**src/rtl/conv_seq_pkg.sv**
```systemverilog
// conv_seq_pkg: shared definitions for the convolution job sequencer.
//   - seq_state_e : FSM state enum; its 8-bit code is exported through the
//                   GPIO status word, so the encoding is part of the software
//                   interface and must stay stable.
//   - STAT_*      : bit positions of the fields inside the 32-bit status word.
//   - CLEAR_CYCLES: length of the datapath reset pulse at job start.
//   - is_busy_state(): states in which a job is considered in progress.
package conv_seq_pkg;

  typedef enum logic [7:0] {
    ST_IDLE   = 8'd0,
    ST_CLEAR  = 8'd1,
    ST_LOAD_K = 8'd2,
    ST_STREAM = 8'd3,
    ST_DRAIN  = 8'd4,
    ST_FINISH = 8'd5,
    ST_FAULT  = 8'd6
  } seq_state_e;

  localparam int STAT_ERROR_BIT = 31;
  localparam int STAT_DONE_BIT  = 30;
  localparam int STAT_BUSY_BIT  = 29;
  localparam int STAT_STATE_LSB = 16;
  localparam int STAT_COUNT_LSB = 0;

  localparam int CLEAR_CYCLES = 2;

  function automatic logic is_busy_state(input seq_state_e s);
    logic busy_v;
    case (s)
      ST_CLEAR, ST_LOAD_K, ST_STREAM, ST_DRAIN: busy_v = 1'b1;
      default:                                  busy_v = 1'b0;
    endcase
    return busy_v;
  endfunction

endpackage

```
**src/rtl/seq_watchdog.sv**
```systemverilog
// seq_watchdog: stall detector for the pixel stream (exists only when
// SEQ_TIMEOUT_EN is defined).
//   clk, reset : clock, asynchronous active-high reset
//   active     : sequencer is in its streaming state
//   kick       : a pixel arrived this cycle (restarts the idle run)
//   expired    : this cycle is the TIMEOUT-th consecutive idle streaming cycle
// The counter holds completed idle cycles, so expiry is flagged during the
// idle cycle that completes the run and the FSM can leave on the next edge.
`ifdef SEQ_TIMEOUT_EN
module seq_watchdog #(
  parameter int TIMEOUT = 32'd1048576
) (
  input  logic clk,
  input  logic reset,
  input  logic active,
  input  logic kick,
  output logic expired
);

  localparam logic [23:0] LIMIT_LAST = 24'(TIMEOUT - 1);

  logic [23:0] idle_cnt_r;

  assign expired = active & ~kick & (idle_cnt_r == LIMIT_LAST);

  // Idle-run counter: cleared outside streaming or on a pixel, saturating.
  always_ff @(posedge clk or posedge reset) begin
    if (reset) begin
      idle_cnt_r <= 24'd0;
    end else if (!active || kick) begin
      idle_cnt_r <= 24'd0;
    end else if (idle_cnt_r != LIMIT_LAST) begin
      idle_cnt_r <= idle_cnt_r + 24'd1;
    end else begin
      idle_cnt_r <= idle_cnt_r;
    end
  end

endmodule
`endif

```
**src/rtl/conv_job_sequencer.sv**
```systemverilog
// conv_job_sequencer: runs one convolution job per rising edge of start:
// datapath reset, kernel load, image stream, write drain, then report.
//   clk          : single clock
//   reset        : asynchronous active-high reset
//   start        : job request level; rising edge triggers a job from idle
//   abort        : cancels a running job
//   pixel_valid  : datapath produced one pixel this cycle
//   dp_reset     : reset to the read/write datapath
//   read_kernel  : kernel load enable
//   read_image   : image stream enable
//   busy         : job in progress
//   done / error : sticky completion / failure flags of the last job
//   pixel_count  : pixels accepted in the current or last job
//   status       : {error, done, busy, 5'b0, state[7:0], pixel_count[15:0]}
// Optional feature: define SEQ_TIMEOUT_EN to add a stream stall watchdog
// (parameter TIMEOUT) that faults the job when no pixel arrives in time.
// All outputs are registered: the next state is decoded and the outputs for
// that state are loaded on the same edge that enters it.
module conv_job_sequencer
  import conv_seq_pkg::*;
#(
  parameter int NUM_PIXELS   = 256,
  parameter int KERNEL_WAIT  = 16,
  parameter int DRAIN_CYCLES = 4
`ifdef SEQ_TIMEOUT_EN
  ,
  parameter int TIMEOUT      = 32'd1048576
`endif
) (
  input  logic        clk,
  input  logic        reset,
  input  logic        start,
  input  logic        abort,
  input  logic        pixel_valid,
  output logic        dp_reset,
  output logic        read_kernel,
  output logic        read_image,
  output logic        busy,
  output logic        done,
  output logic        error,
  output logic [15:0] pixel_count,
  output logic [31:0] status
);

  // A zero drain length still spends one cycle in DRAIN.
  localparam int          DRAIN_LEN  = (DRAIN_CYCLES == 0) ? 1 : DRAIN_CYCLES;
  localparam logic [7:0]  CLEAR_LAST = 8'(CLEAR_CYCLES - 1);
  localparam logic [7:0]  KWAIT_LAST = 8'(KERNEL_WAIT - 1);
  localparam logic [7:0]  DRAIN_LAST = 8'(DRAIN_LEN - 1);
  localparam logic [15:0] NPIX       = 16'(NUM_PIXELS);
  localparam logic [15:0] NPIX_LAST  = 16'(NUM_PIXELS - 1);

  seq_state_e  state_r;
  seq_state_e  state_n_s;
  logic [7:0]  phase_cnt_r;
  logic        start_prev_r;
  logic        dp_reset_r;
  logic        read_kernel_r;
  logic        read_image_r;
  logic        busy_r;
  logic        done_r;
  logic        error_r;
  logic [15:0] pixel_count_r;
  logic        start_edge_s;
  logic        job_start_s;
  logic        count_inc_s;
  logic        timeout_s;
  logic        stream_s;
  logic [31:0] status_s;

  assign start_edge_s = start & ~start_prev_r;
  assign job_start_s  = (state_r == ST_IDLE) & start_edge_s;
  assign stream_s     = (state_r == ST_STREAM);
  // Pixels count only while streaming; saturation guards against wrap.
  assign count_inc_s  = stream_s & pixel_valid & (pixel_count_r != NPIX);

`ifdef SEQ_TIMEOUT_EN
  seq_watchdog #(
    .TIMEOUT (TIMEOUT)
  ) u_watchdog (
    .clk     (clk),
    .reset   (reset),
    .active  (stream_s),
    .kick    (pixel_valid),
    .expired (timeout_s)
  );
`else
  assign timeout_s = 1'b0;
`endif

  // Next-state decode; abort (and stall timeout) outrank every other exit.
  always_comb begin
    state_n_s = state_r;
    case (state_r)
      ST_IDLE: begin
        if (start_edge_s) state_n_s = ST_CLEAR;
        else              state_n_s = ST_IDLE;
      end
      ST_CLEAR: begin
        if (abort)                           state_n_s = ST_FAULT;
        else if (phase_cnt_r == CLEAR_LAST)  state_n_s = ST_LOAD_K;
        else                                 state_n_s = ST_CLEAR;
      end
      ST_LOAD_K: begin
        if (abort)                           state_n_s = ST_FAULT;
        else if (phase_cnt_r == KWAIT_LAST)  state_n_s = ST_STREAM;
        else                                 state_n_s = ST_LOAD_K;
      end
      ST_STREAM: begin
        if (abort || timeout_s)                          state_n_s = ST_FAULT;
        else if (pixel_valid && pixel_count_r == NPIX_LAST) state_n_s = ST_DRAIN;
        else                                             state_n_s = ST_STREAM;
      end
      ST_DRAIN: begin
        if (abort)                           state_n_s = ST_FAULT;
        else if (phase_cnt_r == DRAIN_LAST)  state_n_s = ST_FINISH;
        else                                 state_n_s = ST_DRAIN;
      end
      ST_FINISH: state_n_s = ST_IDLE;
      ST_FAULT:  state_n_s = ST_IDLE;
      default:   state_n_s = ST_IDLE;
    endcase
  end

  // State, per-state cycle counter and start edge history.
  always_ff @(posedge clk or posedge reset) begin
    if (reset) begin
      state_r      <= ST_IDLE;
      phase_cnt_r  <= 8'd0;
      start_prev_r <= 1'b0;
    end else begin
      state_r      <= state_n_s;
      start_prev_r <= start;
      if (state_n_s != state_r) phase_cnt_r <= 8'd0;
      else                      phase_cnt_r <= phase_cnt_r + 8'd1;
    end
  end

  // Control outputs registered as a decode of the state being entered.
  always_ff @(posedge clk or posedge reset) begin
    if (reset) begin
      dp_reset_r    <= 1'b1;
      read_kernel_r <= 1'b0;
      read_image_r  <= 1'b0;
      busy_r        <= 1'b0;
    end else begin
      dp_reset_r    <= (state_n_s == ST_CLEAR) | (state_n_s == ST_FAULT);
      read_kernel_r <= (state_n_s == ST_LOAD_K);
      read_image_r  <= (state_n_s == ST_STREAM);
      busy_r        <= is_busy_state(state_n_s);
    end
  end

  // Sticky result flags and pixel counter; a new job clears all three.
  always_ff @(posedge clk or posedge reset) begin
    if (reset) begin
      done_r        <= 1'b0;
      error_r       <= 1'b0;
      pixel_count_r <= 16'd0;
    end else if (job_start_s) begin
      done_r        <= 1'b0;
      error_r       <= 1'b0;
      pixel_count_r <= 16'd0;
    end else begin
      if (state_n_s == ST_FINISH) done_r <= 1'b1;
      else                        done_r <= done_r;
      if (state_n_s == ST_FAULT)  error_r <= 1'b1;
      else                        error_r <= error_r;
      if (count_inc_s) pixel_count_r <= pixel_count_r + 16'd1;
      else             pixel_count_r <= pixel_count_r;
    end
  end

  // Status word assembled from registered fields for GPIO readback.
  always_comb begin
    status_s                          = 32'd0;
    status_s[STAT_ERROR_BIT]          = error_r;
    status_s[STAT_DONE_BIT]           = done_r;
    status_s[STAT_BUSY_BIT]           = busy_r;
    status_s[STAT_STATE_LSB +: 8]     = state_r;
    status_s[STAT_COUNT_LSB +: 16]    = pixel_count_r;
  end

  assign dp_reset    = dp_reset_r;
  assign read_kernel = read_kernel_r;
  assign read_image  = read_image_r;
  assign busy        = busy_r;
  assign done        = done_r;
  assign error       = error_r;
  assign pixel_count = pixel_count_r;
  assign status      = status_s;

endmodule

```
**config.mk**
```make
export PLATFORM = asap7
export DESIGN_NAME = conv_job_sequencer
export DESIGN_NICKNAME = d
export VERILOG_FILES = /design/src/rtl/conv_seq_pkg.sv /design/src/rtl/seq_watchdog.sv /design/src/rtl/conv_job_sequencer.sv
export SDC_FILE = /design/constraint.sdc
export NUM_CORES = 1
export LEC_CHECK = 0
export BUFFER_PORTS_ARGS = -buffer_cell BUFx3_ASAP7_75t_R
export CAP_MARGIN = 20
export CORE_ASPECT_RATIO = 1.2
export CORE_UTILIZATION = 49
export CORNER = BC
export DETAILED_ROUTE_END_ITERATION = 8
export PLACE_DENSITY_LB_ADDON = 0.15
export SYNTH_ARGS = -nofsm -noshare
export SYNTH_HDL_FRONTEND = slang
export SYNTH_SLANG_ARGS = --single-unit
```
**constraint.sdc**
```tcl
# times in ps, capacitances in fF
create_clock -name clk -period 200 [get_ports clk]
set_clock_uncertainty 15 [all_clocks]
set_input_delay 40 -clock clk [delete_from_list [all_inputs] [get_ports clk]]
set_output_delay 40 -clock clk [all_outputs]
set_load 1 [all_outputs]
```
==> summary.md, run 1 <==
Detailed routing inserted a total of 2443 vias. Yosys attributes the largest share of cell area to DFFASRHQNx1_ASAP7_75t_R 42%, BUFx2_ASAP7_75t_R 7.1%, INVx1_ASAP7_75t_R 4.1%. The tools report the number of placed instances, taps included as 390. The run gives -26.1 ps as the post-layout worst setup margin. The layer flagged by global routing as most heavily used is M3. Derived from the worst setup path, the maximum achievable clock frequency is 4.42 GHz.

The setup TNS after final layout is -544 ps. The run gives 0.173 as the fraction of M3 tracks used by global routing. The critical path startpoint category is a register. The synthesized area per cell works out to 0.135 µm². Summed over all cells, the static leakage comes to 29.9 nW.

The tools report the diode insertion count for antenna repair as 0. The required time of the worst setup path came out at 210 ps. Power per cell area: 26400 mW/mm². The congestion estimate from routability-driven global placement came to 0.524. The proportion of synthesized flip-flops having asynchronous set or reset is 1.00.

The top cell type's share of synthesized area works out to 0.421. At the worst endpoint, the arrival time is 236 ps. TritonCTS built the clock tree. Proportion of synthesized chip area in sequential cells: 0.421.

The logs give 618 µm for the routed wire length and 60.1 µm² for the core outline area. Buffers inserted during clock tree synthesis total 5. The path class of the tightest hold or removal check is input port to async pin.

The global-route total usage across every layer was 0.0773; the number of levels in the clock H-tree was 2. Worst flop-to-flop path startpoint: state_r[2]$_DFF_PP0_. The routed design could run at a clock period as short as 226 ps. After floorplanning, the core was divided into 31 placement rows.

The largest vdd supply drop came out at 7360 µV. The most repeated cell in the gate-level netlist after synthesis was DFFASRHQNx1_ASAP7_75t_R. Compared with the post-synthesis result, the final layout area differs by 42.7%. The cell taking the most area after synthesis was DFFASRHQNx1_ASAP7_75t_R. The DRC marker count from the first detailed-route iteration was 28. The global-route M4 utilization is 0.0324.

Entering global routing, the biggest net connects 23 pins. After legalization and detailed placement, the total HPWL measured 453 µm. The ratio of final minimum period to clock period is 1.13. For the number of ports placed on the die boundary, the log shows 59. Ranked by instance count, the synthesized netlist is headed by 34 x DFFASRHQNx1_ASAP7_75t_R, 30 x BUFx2_ASAP7_75t_R, 29 x INVx1_ASAP7_75t_R. The final reports fail on setup timing. The tools report the hold violation total from the final report as 0. The tools report the total standard cell area after synthesis as 30.6 µm².

In this run the worst setup path begins at state_r[2]$_DFF_PP0_. Synthesis handed over a netlist of 226 instances. The run finished, with violations left. In the final design database the tool counted 361 nets.

The pre-antenna-repair detailed-routing pass consisted of 3 iterations. Clock-pin slew was measured on the worst setup and hold paths at 24 ps. The post-route standard cell area excluding fillers is 43.7 µm². Type of destination of the critical path: a register. The placed instances occupy a cell area of 40.1 µm². The run gives 996 µm as the first-pass GRT wire length.

Dividing the detail-routed wire length by the instance count gives 1.47 µm. The tools report the final count of pins violating max slew as 0. The transition time at the pin with the least slew margin works out to 89.8 ps. The run gives 34 as the total clock sinks. The via-per-instance ratio is 5.83. The final hold slack was 1.63 ps. For the worst max-slew margin expressed relative to the limit, the log shows 0.719. The clock passes through at most 2 buffers.

The critical path in this run is classified as register to register. Along the worst path, the maximum fanout reaches 7. Among all flip-flop cells after synthesis, the most frequent one is DFFASRHQNx1_ASAP7_75t_R.

The root buffer cell chosen for the clock tree is BUFx2_ASAP7_75t_R. Summed over all layers, the global routing overflow is 0. From left edge to right edge, the die measures 9.22 µm. The floorplan step defined a die boundary enclosing 98.2 µm².

The tool flagged a number of max-cap violations equal to 0. The logs give 0 for the remaining antenna violation count and 419 for the final cell count without fillers. The logs give 32 for the number of endpoints failing setup at the final stage and 38 ps for the worst-skew pair later-pin latency. After detailed routing, the number of remaining DRC violations is 0. The synthesis warning total was 1; the number of port buffers was 48. The starting utilization of the core area was 0.509. The post-synthesis sequential element count was 34; the vertical die dimension was 10.7 µm.

The via count of the first global-routing pass came out at 2321. The tools report the number of distinct standard cells referenced by the synthesized netlist as 38. Share of final-layout standard cells stronger than drive strength 1: 0.515. Setup repair after global routing could not meet its margin everywhere. Global-route track usage on M2: 0.143.
## worst max-delay path: stages, from the launching register on
cell and delay (ps):
DFFASRHQNx1_ASAP7_75t_R 60, INVx6_ASAP7_75t_R 10, OR4x1_ASAP7_75t_R 30, AO21x2_ASAP7_75t_R 28
OR3x1_ASAP7_75t_R 30, XNOR2x2_ASAP7_75t_R 23, AND2x2_ASAP7_75t_R 14
## area by class of cell
cell class	count	area (µm²)
Tap cell	62	1.81
Multi-Input combinational cell	121	13.7
Clock buffer	8	0.846
Timing Repair Buffer	117	10.9
Inverter	33	1.60
Sequential cell	34	12.9
Fill cell	320	16.4
Tie cell	44	1.92
## power by group
group / switching, mW / internal (mW) / total (mW)
clock: 0.0862 / 0.0959 / 0.182
sequential: 0.0325 / 0.251 / 0.284
combinational: 0.299 / 0.389 / 0.688
total: 0.418 / 0.736 / 1.15
## flip-flops by register name, summed over array words and instances, names as in the netlist
| signal | flops |
|---|---|
| start_prev_r | 1 |
| state_r | 3 |
| dp_reset | 1 |
| busy | 1 |
| phase_cnt_r | 8 |
| read_kernel | 1 |
| read_image | 1 |
| pixel_count | 16 |
| done | 1 |
| error | 1 |
## stage by stage
stage	setup WS [ps]	power, mW	utilization
2_1_floorplan	-31.4	0.723	-
3_3_place_gp	-21.6	0.885	0.667
3_5_place_dp	-23.2	0.891	0.667
4_1_cts	-23.7	1.13	0.711
5_1_grt	-29.2	1.19	0.727
6_report	-26.1	1.15	0.727
## worst paths after layout
kind,endpoint,slack (ps),cells past startpoint
max,pixel_count[2]$_DFFE_PP0P_,-26,6
min,state_r[0]$_DFF_PP0_,2,2
max reg2reg,pixel_count[2]$_DFFE_PP0P_,-26,6
min reg2reg,done$_DFFE_PP0P_,35,2
max in group asynchronous,error$_DFFE_PP0P_,112,3
min in group clk,start_prev_r$_DFF_PP0_,8,3
## routing by layer
metal | routed length [µm] | vias to the layer above
M1 | - | 937
M2 | 203 | 1342
M3 | 336 | 126
M4 | 52 | 38
M5 | 26 | 0
M6 | 0 | 0
M7 | 0 | -
## timing repair
item / CTS / global route
setup buffers: 11 / 8
hold buffers: 2 / 0
pin swaps: 26 / 17
endpoints found under the hold margin: 1 / 0
endpoints found under the setup margin: 32 / 35
resized for setup: 15 / 5
gates cloned: 1 / 0
## logic make-up (layout without fill, tap and decap cells)
kind of cell,Yosys count,after routing,share of synthesized area
compound gates,25,26,0.0971
xor+xnor,11,11,0.0586
buf+inv,70,158,0.149
flops,34,34,0.421
other cells,2,44,0.00286
simple gates,84,84,0.271
## cells in the final DEF (no fill, tap or decap), types with 4 or more instances in the layout
cell,instances
NAND2x1_ASAP7_75t_R,9
OR4x2_ASAP7_75t_R,4
OR2x2_ASAP7_75t_R,5
BUFx3_ASAP7_75t_R,102
BUFx2_ASAP7_75t_R,8
OR3x1_ASAP7_75t_R,8
INVx1_ASAP7_75t_R,28
TIEHIx1_ASAP7_75t_R,34
OR4x1_ASAP7_75t_R,8
BUFx6f_ASAP7_75t_R,11
AND4x2_ASAP7_75t_R,4
OAI21x1_ASAP7_75t_R,9
AND4x1_ASAP7_75t_R,8
AND3x1_ASAP7_75t_R,13
DFFASRHQNx1_ASAP7_75t_R,34
OA211x2_ASAP7_75t_R,6
TIELOx1_ASAP7_75t_R,10
XNOR2x2_ASAP7_75t_R,6
AND2x2_ASAP7_75t_R,9
Power figures use the tool's default switching activity.
==> run 2: changes to the inputs <==
--- a/config.mk
+++ b/config.mk
@@ -5,10 +5,11 @@
 export SDC_FILE = /design/constraint.sdc
 export NUM_CORES = 1
 export LEC_CHECK = 0
+export ABC_AREA = 1
 export BUFFER_PORTS_ARGS = -buffer_cell BUFx3_ASAP7_75t_R
 export CAP_MARGIN = 20
 export CORE_ASPECT_RATIO = 1.2
-export CORE_UTILIZATION = 49
+export CORE_UTILIZATION = 50
 export CORNER = BC
 export DETAILED_ROUTE_END_ITERATION = 8
 export PLACE_DENSITY_LB_ADDON = 0.15
==> run 2 against run 1 <==
Clock power grew 3%. Largest cell class unchanged. Fmax grew 6.5%. Cell area grew 16%. Synthesized cell count grew 26%. Synthesized area grew 17%. Core utilization shrank 0.40 points. Combinational power grew 27%. Highest routed layer unchanged. Worst hold slack gained 6.0 ps. Worst setup slack gained 14 ps. Power grew 18%. Sequential cell count is the same. The flow still finishes with violations (setup timing).
==> summary.md, run 2 <==
Using the TritonRoute via totals, the vias-per-cell ratio works out to 5.29. The final count of pins violating max slew is 0, and the number of buffers on the longest clock path is 2. The most frequent standard cell in the layout excluding fill and tap cells was BUFx3_ASAP7_75t_R. Once layout is done, the placed cells without fillers occupy 50.9 µm². The via count of the first global-routing pass is 2754, and the wire length per cell after detailed routing is 1.35 µm. Fraction of M3 tracks used by global routing: 0.190. The final layout contains 438 nets. The synthesis warning total was 1; the proportion of power drawn by flip-flops and latches was 0.217. Relative to the synthesized area, the layout overhead comes to 42.3%.

For the starting utilization of the core area, the log shows 0.508. Layer carrying the most global-route usage: M3. The logs give 228 µm for the routed length on M2 and 3 for the length of the first detailed-routing pass in iterations. Row generation in the floorplan step produced 34 rows.

The synthesized area per cell was 0.126 µm²; the routed wire length was 678 µm. Once detail routing completed, the nets flagged for antenna violations numbered 0. For this design the static power due to leakage is 32.9 nW. Cell with the largest stage delay on the worst path: DFFASRHQNx1_ASAP7_75t_R. The core outline area is 70.4 µm².

The run gives 30 as the number of distinct standard cells referenced by the synthesized netlist. Entering global routing, the biggest net connects 16 pins. After detailed routing, the number of remaining DRC violations is 0.

In the synthesized netlist the dominant register cell turns out to be DFFASRHQNx1_ASAP7_75t_R. Global-route M4 utilization: 0.0175. The placed cell area is 48.0 µm². The proportion of synthesized flip-flops having asynchronous set or reset came out at 1.00. The number of levels in the clock H-tree is 2.

STA classifies the critical path startpoint as a register. The CTS clock-pin slew for the worst setup and hold paths was 23 ps; the post-synthesis cell count was 284. The transition time at the pin with the least slew margin was 74.1 ps. The reported max-cap violation count was 0.

Across the VDD grid, the largest voltage drop is 7220 µV. The type of destination of the critical path is a register. The wire-length estimate of the detail-placed layout is 575 µm. The minimum period implied by the final worst setup slack was 212 ps; the final hold slack was 7.65 ps. In this design, the stage delay of the slowest critical-path cell is 58 ps.

The global-route track usage on M2 was 0.145. After synthesis, the most frequently instantiated cells are 43 x INVx1_ASAP7_75t_R, 38 x NOR2x1_ASAP7_75t_R, 34 x DFFASRHQNx1_ASAP7_75t_R. The combinational fraction of design power is 0.645. The top cell type's share of synthesized area is 0.361, and the overall via count from detail_route is 2656. The internal portion of the total power is 0.795 mW. The kind of cell with the highest combined delay along the critical path is flip-flops.

The run finished, with violations left. Synthesis inferred 34 register bits. The post-layout worst setup margin is -12.4 ps, and the number of flip-flops under the largest register name is 16.

Ranked by total cell area, the synthesized netlist is headed by DFFASRHQNx1_ASAP7_75t_R 36%, NOR2x1_ASAP7_75t_R 9.3%, NAND2x1_ASAP7_75t_R 7.6%. The hold violation total from the final report is 0, and the M4 wire length is 28 µm. Routability-driven placement finished with a final weighted congestion of 0.546.

Counting the fill cells in the layout gives 410. The total standard cell area after synthesis came out at 35.8 µm². The worst max-slew margin expressed relative to the limit was 0.768.

The most repeated cell in the gate-level netlist after synthesis is INVx1_ASAP7_75t_R. Walking the worst path, the cells encountered are INVx4 -> NOR2x2 -> AND3x1 -> OAI21x1 -> BUFx3 -> BUFx3 -> OAI21x1 -> AND3x1. TritonCTS built the clock tree. The die is 9.72 µm wide. Clock latency on the worst-skew pair, taken at its later pin, is 38 ps. The routed design uses 381 µm of M3 wire. The power per cell area came out at 26700 mW/mm². The tools report the number of ports placed on the die boundary as 59. The checks that failed: setup timing. The final global-route overflow total is 0. The largest fanout of any net on the critical path works out to 4. The worst hold path belongs to the class input port to register. For the first-pass GRT wire length, the log shows 1140 µm. The clock tree root buffer cell was BUFx2_ASAP7_75t_R.

Setup repair after global routing could not meet its margin everywhere. The biggest area contributor in the post-synthesis netlist is DFFASRHQNx1_ASAP7_75t_R. Data on the critical path is required at its endpoint by 211 ps. The clock drives 34 sinks. The share of total power consumed by net switching was 0.414. For this run, the top clock speed supported by timing is 4.71 GHz. The proportion of synthesized chip area in sequential cells was 0.361. Category of the critical setup timing path: register to register. Setup violations remaining at the end of the flow were counted as 26. The analysis attributes to net switching a power of 0.562 mW. The global-route total usage across every layer is 0.0799, and the die outline area is 109 µm². DRC marker count from the first detailed-route iteration: 16.

The library cells used most frequently in the layout, excluding fill and tap cells, are 124 x BUFx3_ASAP7_75t_R, 37 x INVx1_ASAP7_75t_R, 34 x DFFASRHQNx1_ASAP7_75t_R, 34 x TIEHIx1_ASAP7_75t_R, 33 x NOR2x1_ASAP7_75t_R. The critical path contains buffers and inverters numbering 3 combined. The ratio of final minimum period to clock period is 1.06. The clock share of power is 0.138.

The share of final-layout standard cells stronger than drive strength 1 was 0.468; the diode insertion count for antenna repair was 0. Measured along the y axis, the die boundary spans 11.3 µm. The number of port buffers was 48. The endpoint arrival time on the critical path was 223 ps.

Buffers inserted during clock tree synthesis total 5.
run 2: layer usage:
metal | vias up | share of wire
M1 | 1094 | -
M2 | 1414 | 0.34
M3 | 103 | 0.56
M4 | 45 | 0.041
M5 | 0 | 0.058
M6 | 0 | 0
M7 | - | 0
run 2: power groups by stage:
stage	combinational [mW]	clock, mW	sequential (mW)
after global routing	0.915	0.196	0.298
final	0.875	0.187	0.295
after detailed placement	0.817	0	0.304
after global placement	0.812	0	0.303
after CTS	0.857	0.190	0.295
after floorplan	0.501	0	0.312
run 2: cells by family (layout without fill, tap and decap cells):
family	count (synthesis)	count (layout)	synth area share
xor+xnor	9	9	0.0404
other cells	2	44	0.00245
simple gates	112	112	0.316
flops	34	34	0.361
compound gates	45	45	0.141
buf+inv	82	190	0.139
run 2: per-stage QoR:
stage / std cells / utilization / worst slack, ps / power [mW] / TNS [ps]
finish: 502 / 0.723 / -12.4 / 1.36 / -179
global route: 502 / 0.723 / -17.8 / 1.41 / -336
CTS: 502 / 0.712 / -10.0 / 1.34 / -143
detailed placement: 483 / 0.681 / -10.2 / 1.12 / -170
global placement: 483 / 0.681 / -9.63 / 1.11 / -141
floorplan: 326 / - / -28.1 / 0.813 / -442
run 2: path summary, 6_finish.rpt:
| check | startpoint | depth (start not counted) | end | slack (ps) |
|---|---|---|---|---|
| worst min register to register | error$_DFFE_PP0P_ | 1 | error$_DFFE_PP0P_ | 25 |
| worst max register to register | state_r[2]$_DFF_PP0_ | 8 | pixel_count[9]$_DFFE_PP0P_ | -12 |
| worst max-delay path | state_r[2]$_DFF_PP0_ | 8 | pixel_count[9]$_DFFE_PP0P_ | -12 |
| worst min-delay path | start | 3 | start_prev_r$_DFF_PP0_ | 8 |
| min in group asynchronous | reset | 3 | pixel_count[8]$_DFFE_PP0P_ | 10 |
| max in group asynchronous | reset | 4 | state_r[1]$_DFF_PP0_ | 105 |
run 2: worst register-to-register path: cells and delay by family, from the launching register on:
kind	cells	stage delay, ps
compound gates	2	25
buf+inv	3	50
flops	1	58
simple gates	3	53
run 2: cell type report:
| type | instances | area, µm² | share of cell area |
|---|---|---|---|
| tie | 44 | 1.92 | 0.0378 |
| tap | 68 | 1.98 | 0.0390 |
| clock buffer | 8 | 0.889 | 0.0175 |
| timing repair buffer | 133 | 11.9 | 0.235 |
| sequential | 34 | 12.9 | 0.253 |
| inverter | 49 | 2.45 | 0.0481 |
| multi-input combinational | 166 | 18.8 | 0.370 |
run 2: what timing repair did:
action                                  in CTS  in global routing
pin swaps                                   20                 14
setup buffers                                8                  2
endpoints found under the hold margin        9                  0
endpoints found under the setup margin      31                 35
hold buffers                                 3                  0
resized for setup                            9                 14
==> run 3: changes to the inputs <==
--- a/config.mk
+++ b/config.mk
@@ -8,8 +8,10 @@
 export ABC_AREA = 1
 export BUFFER_PORTS_ARGS = -buffer_cell BUFx3_ASAP7_75t_R
 export CAP_MARGIN = 20
+export CELL_PAD_IN_SITES_DETAIL_PLACEMENT = 0
+export CELL_PAD_IN_SITES_GLOBAL_PLACEMENT = 1
 export CORE_ASPECT_RATIO = 1.2
-export CORE_UTILIZATION = 50
+export CORE_UTILIZATION = 39
 export CORNER = BC
 export DETAILED_ROUTE_END_ITERATION = 8
 export PLACE_DENSITY_LB_ADDON = 0.15
==> run 3 against run 2 <==
The run still ends with setup timing unresolved. Critical path depth is the same. Worst hold slack worse by 4.0 ps. Non-clock buffer count increased by 2. Largest cell class unchanged. Die area is 23% higher. Final cell count is 2.0% higher. Sequential power about the same. Fmax fell by 0.24%. Register-to-register slack is essentially flat. First-iteration DRC count is the same. Clock power is essentially flat. Cell area grew 0.43%. Worst setup slack worse by 0.50 ps.
==> summary.md, run 3 (synthesis results as in run 2) <==
The total number of placement rows was 38; the global-route total usage across every layer was 0.0649. The placed cell area came out at 48.0 µm². TritonCTS created 5 clock buffers. TritonCTS built the clock tree. The register with the most flip-flops in the layout has 16 of them. Across all register-to-register paths, the minimum setup slack is -13 ps. Clock-pin slew was measured on the worst setup and hold paths at 25 ps. The wire length per cell after detailed routing works out to 1.29 µm. Before antenna repair, the detailed router went through 2 iterations.

For the required time of the worst setup path, the log shows 211 ps. The longest clock path from root to sink contains 2 buffers. Across all layers, the routed design uses 2632 vias. Entering global routing, the biggest net connects 13 pins. For the DRC marker count from the first detailed-route iteration, the log shows 16. Derived from the worst setup path, the maximum achievable clock frequency is 4.70 GHz. The setup TNS after final layout came out at -175 ps.

Dividing the detail-routed via count by the number of cells gives 5.14. The share of final-layout standard cells stronger than drive strength 1 is 0.456. The first global-routing pass estimated 1100 µm of wire. Hold is met by 3.69 ps.

In this run the critical register-to-register path is launched from pixel_count[0]$_DFFE_PP0P_. The tools report the clock tree root buffer cell as BUFx2_ASAP7_75t_R. Type of destination of the critical path: a register.

For the number of levels in the clock H-tree, the log shows 2. The total clock sinks was 34. The run gives 0 as the final global-route overflow total. Most frequent standard cell in the layout excluding fill and tap cells: BUFx3_ASAP7_75t_R. The tools report the count of nets after finishing as 440. The die is 10.7 µm wide. The via count of the first global-routing pass is 2597, and the worst-skew pair later-pin latency is 39 ps.

Across the VDD grid, the largest voltage drop is 7600 µV. The final count of pins violating max slew was 0; the largest fanout of any net on the critical path was 4. The area occupied by registers is 12.9 µm², and the leakage power total is 33.1 nW. The path class of the lowest-slack min-delay path is input port to async pin. The total area of multi-input combinational cells is 18.5 µm². Pin placement for this block handled 59 I/O pins. STA classifies the critical path startpoint as a register. The tools report the half-perimeter wire length of the detailed placement result as 558 µm. The library cells used most frequently in the layout, excluding fill and tap cells, are 122 x BUFx3_ASAP7_75t_R, 38 x INVx1_ASAP7_75t_R, 34 x DFFASRHQNx1_ASAP7_75t_R, 34 x TIEHIx1_ASAP7_75t_R, 33 x NOR2x1_ASAP7_75t_R.

The ratio of final minimum period to clock period was 1.06; the remaining antenna violation count was 0. The tool flagged a number of max-cap violations equal to 0. The minimum period implied by the final worst setup slack is 213 ps. The count of unresolved DRC violations after routing is 0.

The floorplan step defined a die boundary enclosing 134 µm². For the starting utilization of the core area, the log shows 0.401. The routed wire length is 658 µm, and the vertical die dimension is 12.5 µm. Worst max-slew margin expressed relative to the limit: 0.837. For the pin with the worst max-slew slack, the measured transition is 52.1 ps. The worst setup path startpoint was pixel_count[0]$_DFFE_PP0P_. In this run the power density over the cells is 26800 mW/mm². The critical path in this run is classified as register to register. The congestion estimate from routability-driven global placement came to 0.533.

The total area inside the core boundary comes to 89.2 µm². For the post-layout worst setup margin, the log shows -12.9 ps. Summing internal, switching and leakage power gives 1.37 mW.

Timing analysis after detailed placement gives a worst setup slack of -12.6 ps. Data on the critical path arrives at its endpoint at 224 ps. The tools report the hold violation total from the final report as 0. The number of antenna diodes in the final layout is 0.

Setup violations remaining at the end of the flow were counted as 25. Relative to the synthesized area, the layout overhead comes to 42.9%. During placement, the flow inserted port buffers numbering 48. Setup repair after global routing could not meet its margin everywhere. The run finished, with violations left.

The final reports fail on setup timing. The layout has 530 filler cells. The post-route standard cell area excluding fillers is 51.1 µm².
run 3: changes by cell type in the layout (fill, tap and decap cells not counted), sizes merged:
cell | previous run | this run
BUF | 141 | 143
run 3: metrics by stage:
step,instances,utilization
after global routing,512,0.573
after detailed placement,487,0.538
after floorplan,326,-
after CTS,506,0.565
final,512,0.573
after global placement,487,0.538
run 3: worst paths after layout:
| check | endpoint | cells after the start |
|---|---|---|
| hold reg to reg | error$_DFFE_PP0P_ | 1 |
| setup reg to reg | pixel_count[9]$_DFFE_PP0P_ | 8 |
| setup / recovery | pixel_count[9]$_DFFE_PP0P_ | 8 |
| min in group clk | start_prev_r$_DFF_PP0_ | 3 |
| max in group asynchronous | dp_reset$_DFF_PP1_ | 4 |
| hold / removal | pixel_count[1]$_DFFE_PP0P_ | 3 |
run 3: cell type report:
cell class	count	share of cell area
Tie cell	44	0.0377
Multi-Input combinational cell	166	0.361
Sequential cell	34	0.252
Inverter	49	0.0476
Timing Repair Buffer	135	0.241
Tap cell	76	0.0434
Clock buffer	8	0.0165
run 3: worst max-delay path, cell delays in order, from the launching register on:
cell	delay, ps
DFFASRHQNx1_ASAP7_75t_R	55
NOR2x2_ASAP7_75t_R	16
NAND2x2_ASAP7_75t_R	14
BUFx3_ASAP7_75t_R	18
NOR3x1_ASAP7_75t_R	14
INVx1_ASAP7_75t_R	18
NOR2x2_ASAP7_75t_R	14
NAND2x1_ASAP7_75t_R	14
AND3x1_ASAP7_75t_R	20
run 3: metal layers:
| layer | wire, µm | vias up | global-route usage |
|---|---|---|---|
| M1 | - | 1099 | - |
| M2 | 234 | 1387 | 0.124 |
| M3 | 343 | 100 | 0.142 |
| M4 | 41 | 46 | 0.0238 |
| M5 | 38 | 0 | 0.0269 |
| M6 | 0 | 0 | 0 |
| M7 | 0 | - | 0 |
run 3: report_power, final:
group          leakage, nW  switching [mW]  internal, mW
sequential            3.53          0.0418         0.252
clock                0.641          0.0877        0.0960
combinational         28.9           0.436         0.458
total                 33.1           0.566         0.806
run 3: repair_timing:
action / CTS / global route
hold endpoints to repair: 6 / 0
setup buffers: 8 / 9
setup endpoints to repair: 32 / 40
pin swaps: 22 / 10
resized for setup: 12 / 9
hold buffers: 3 / 0
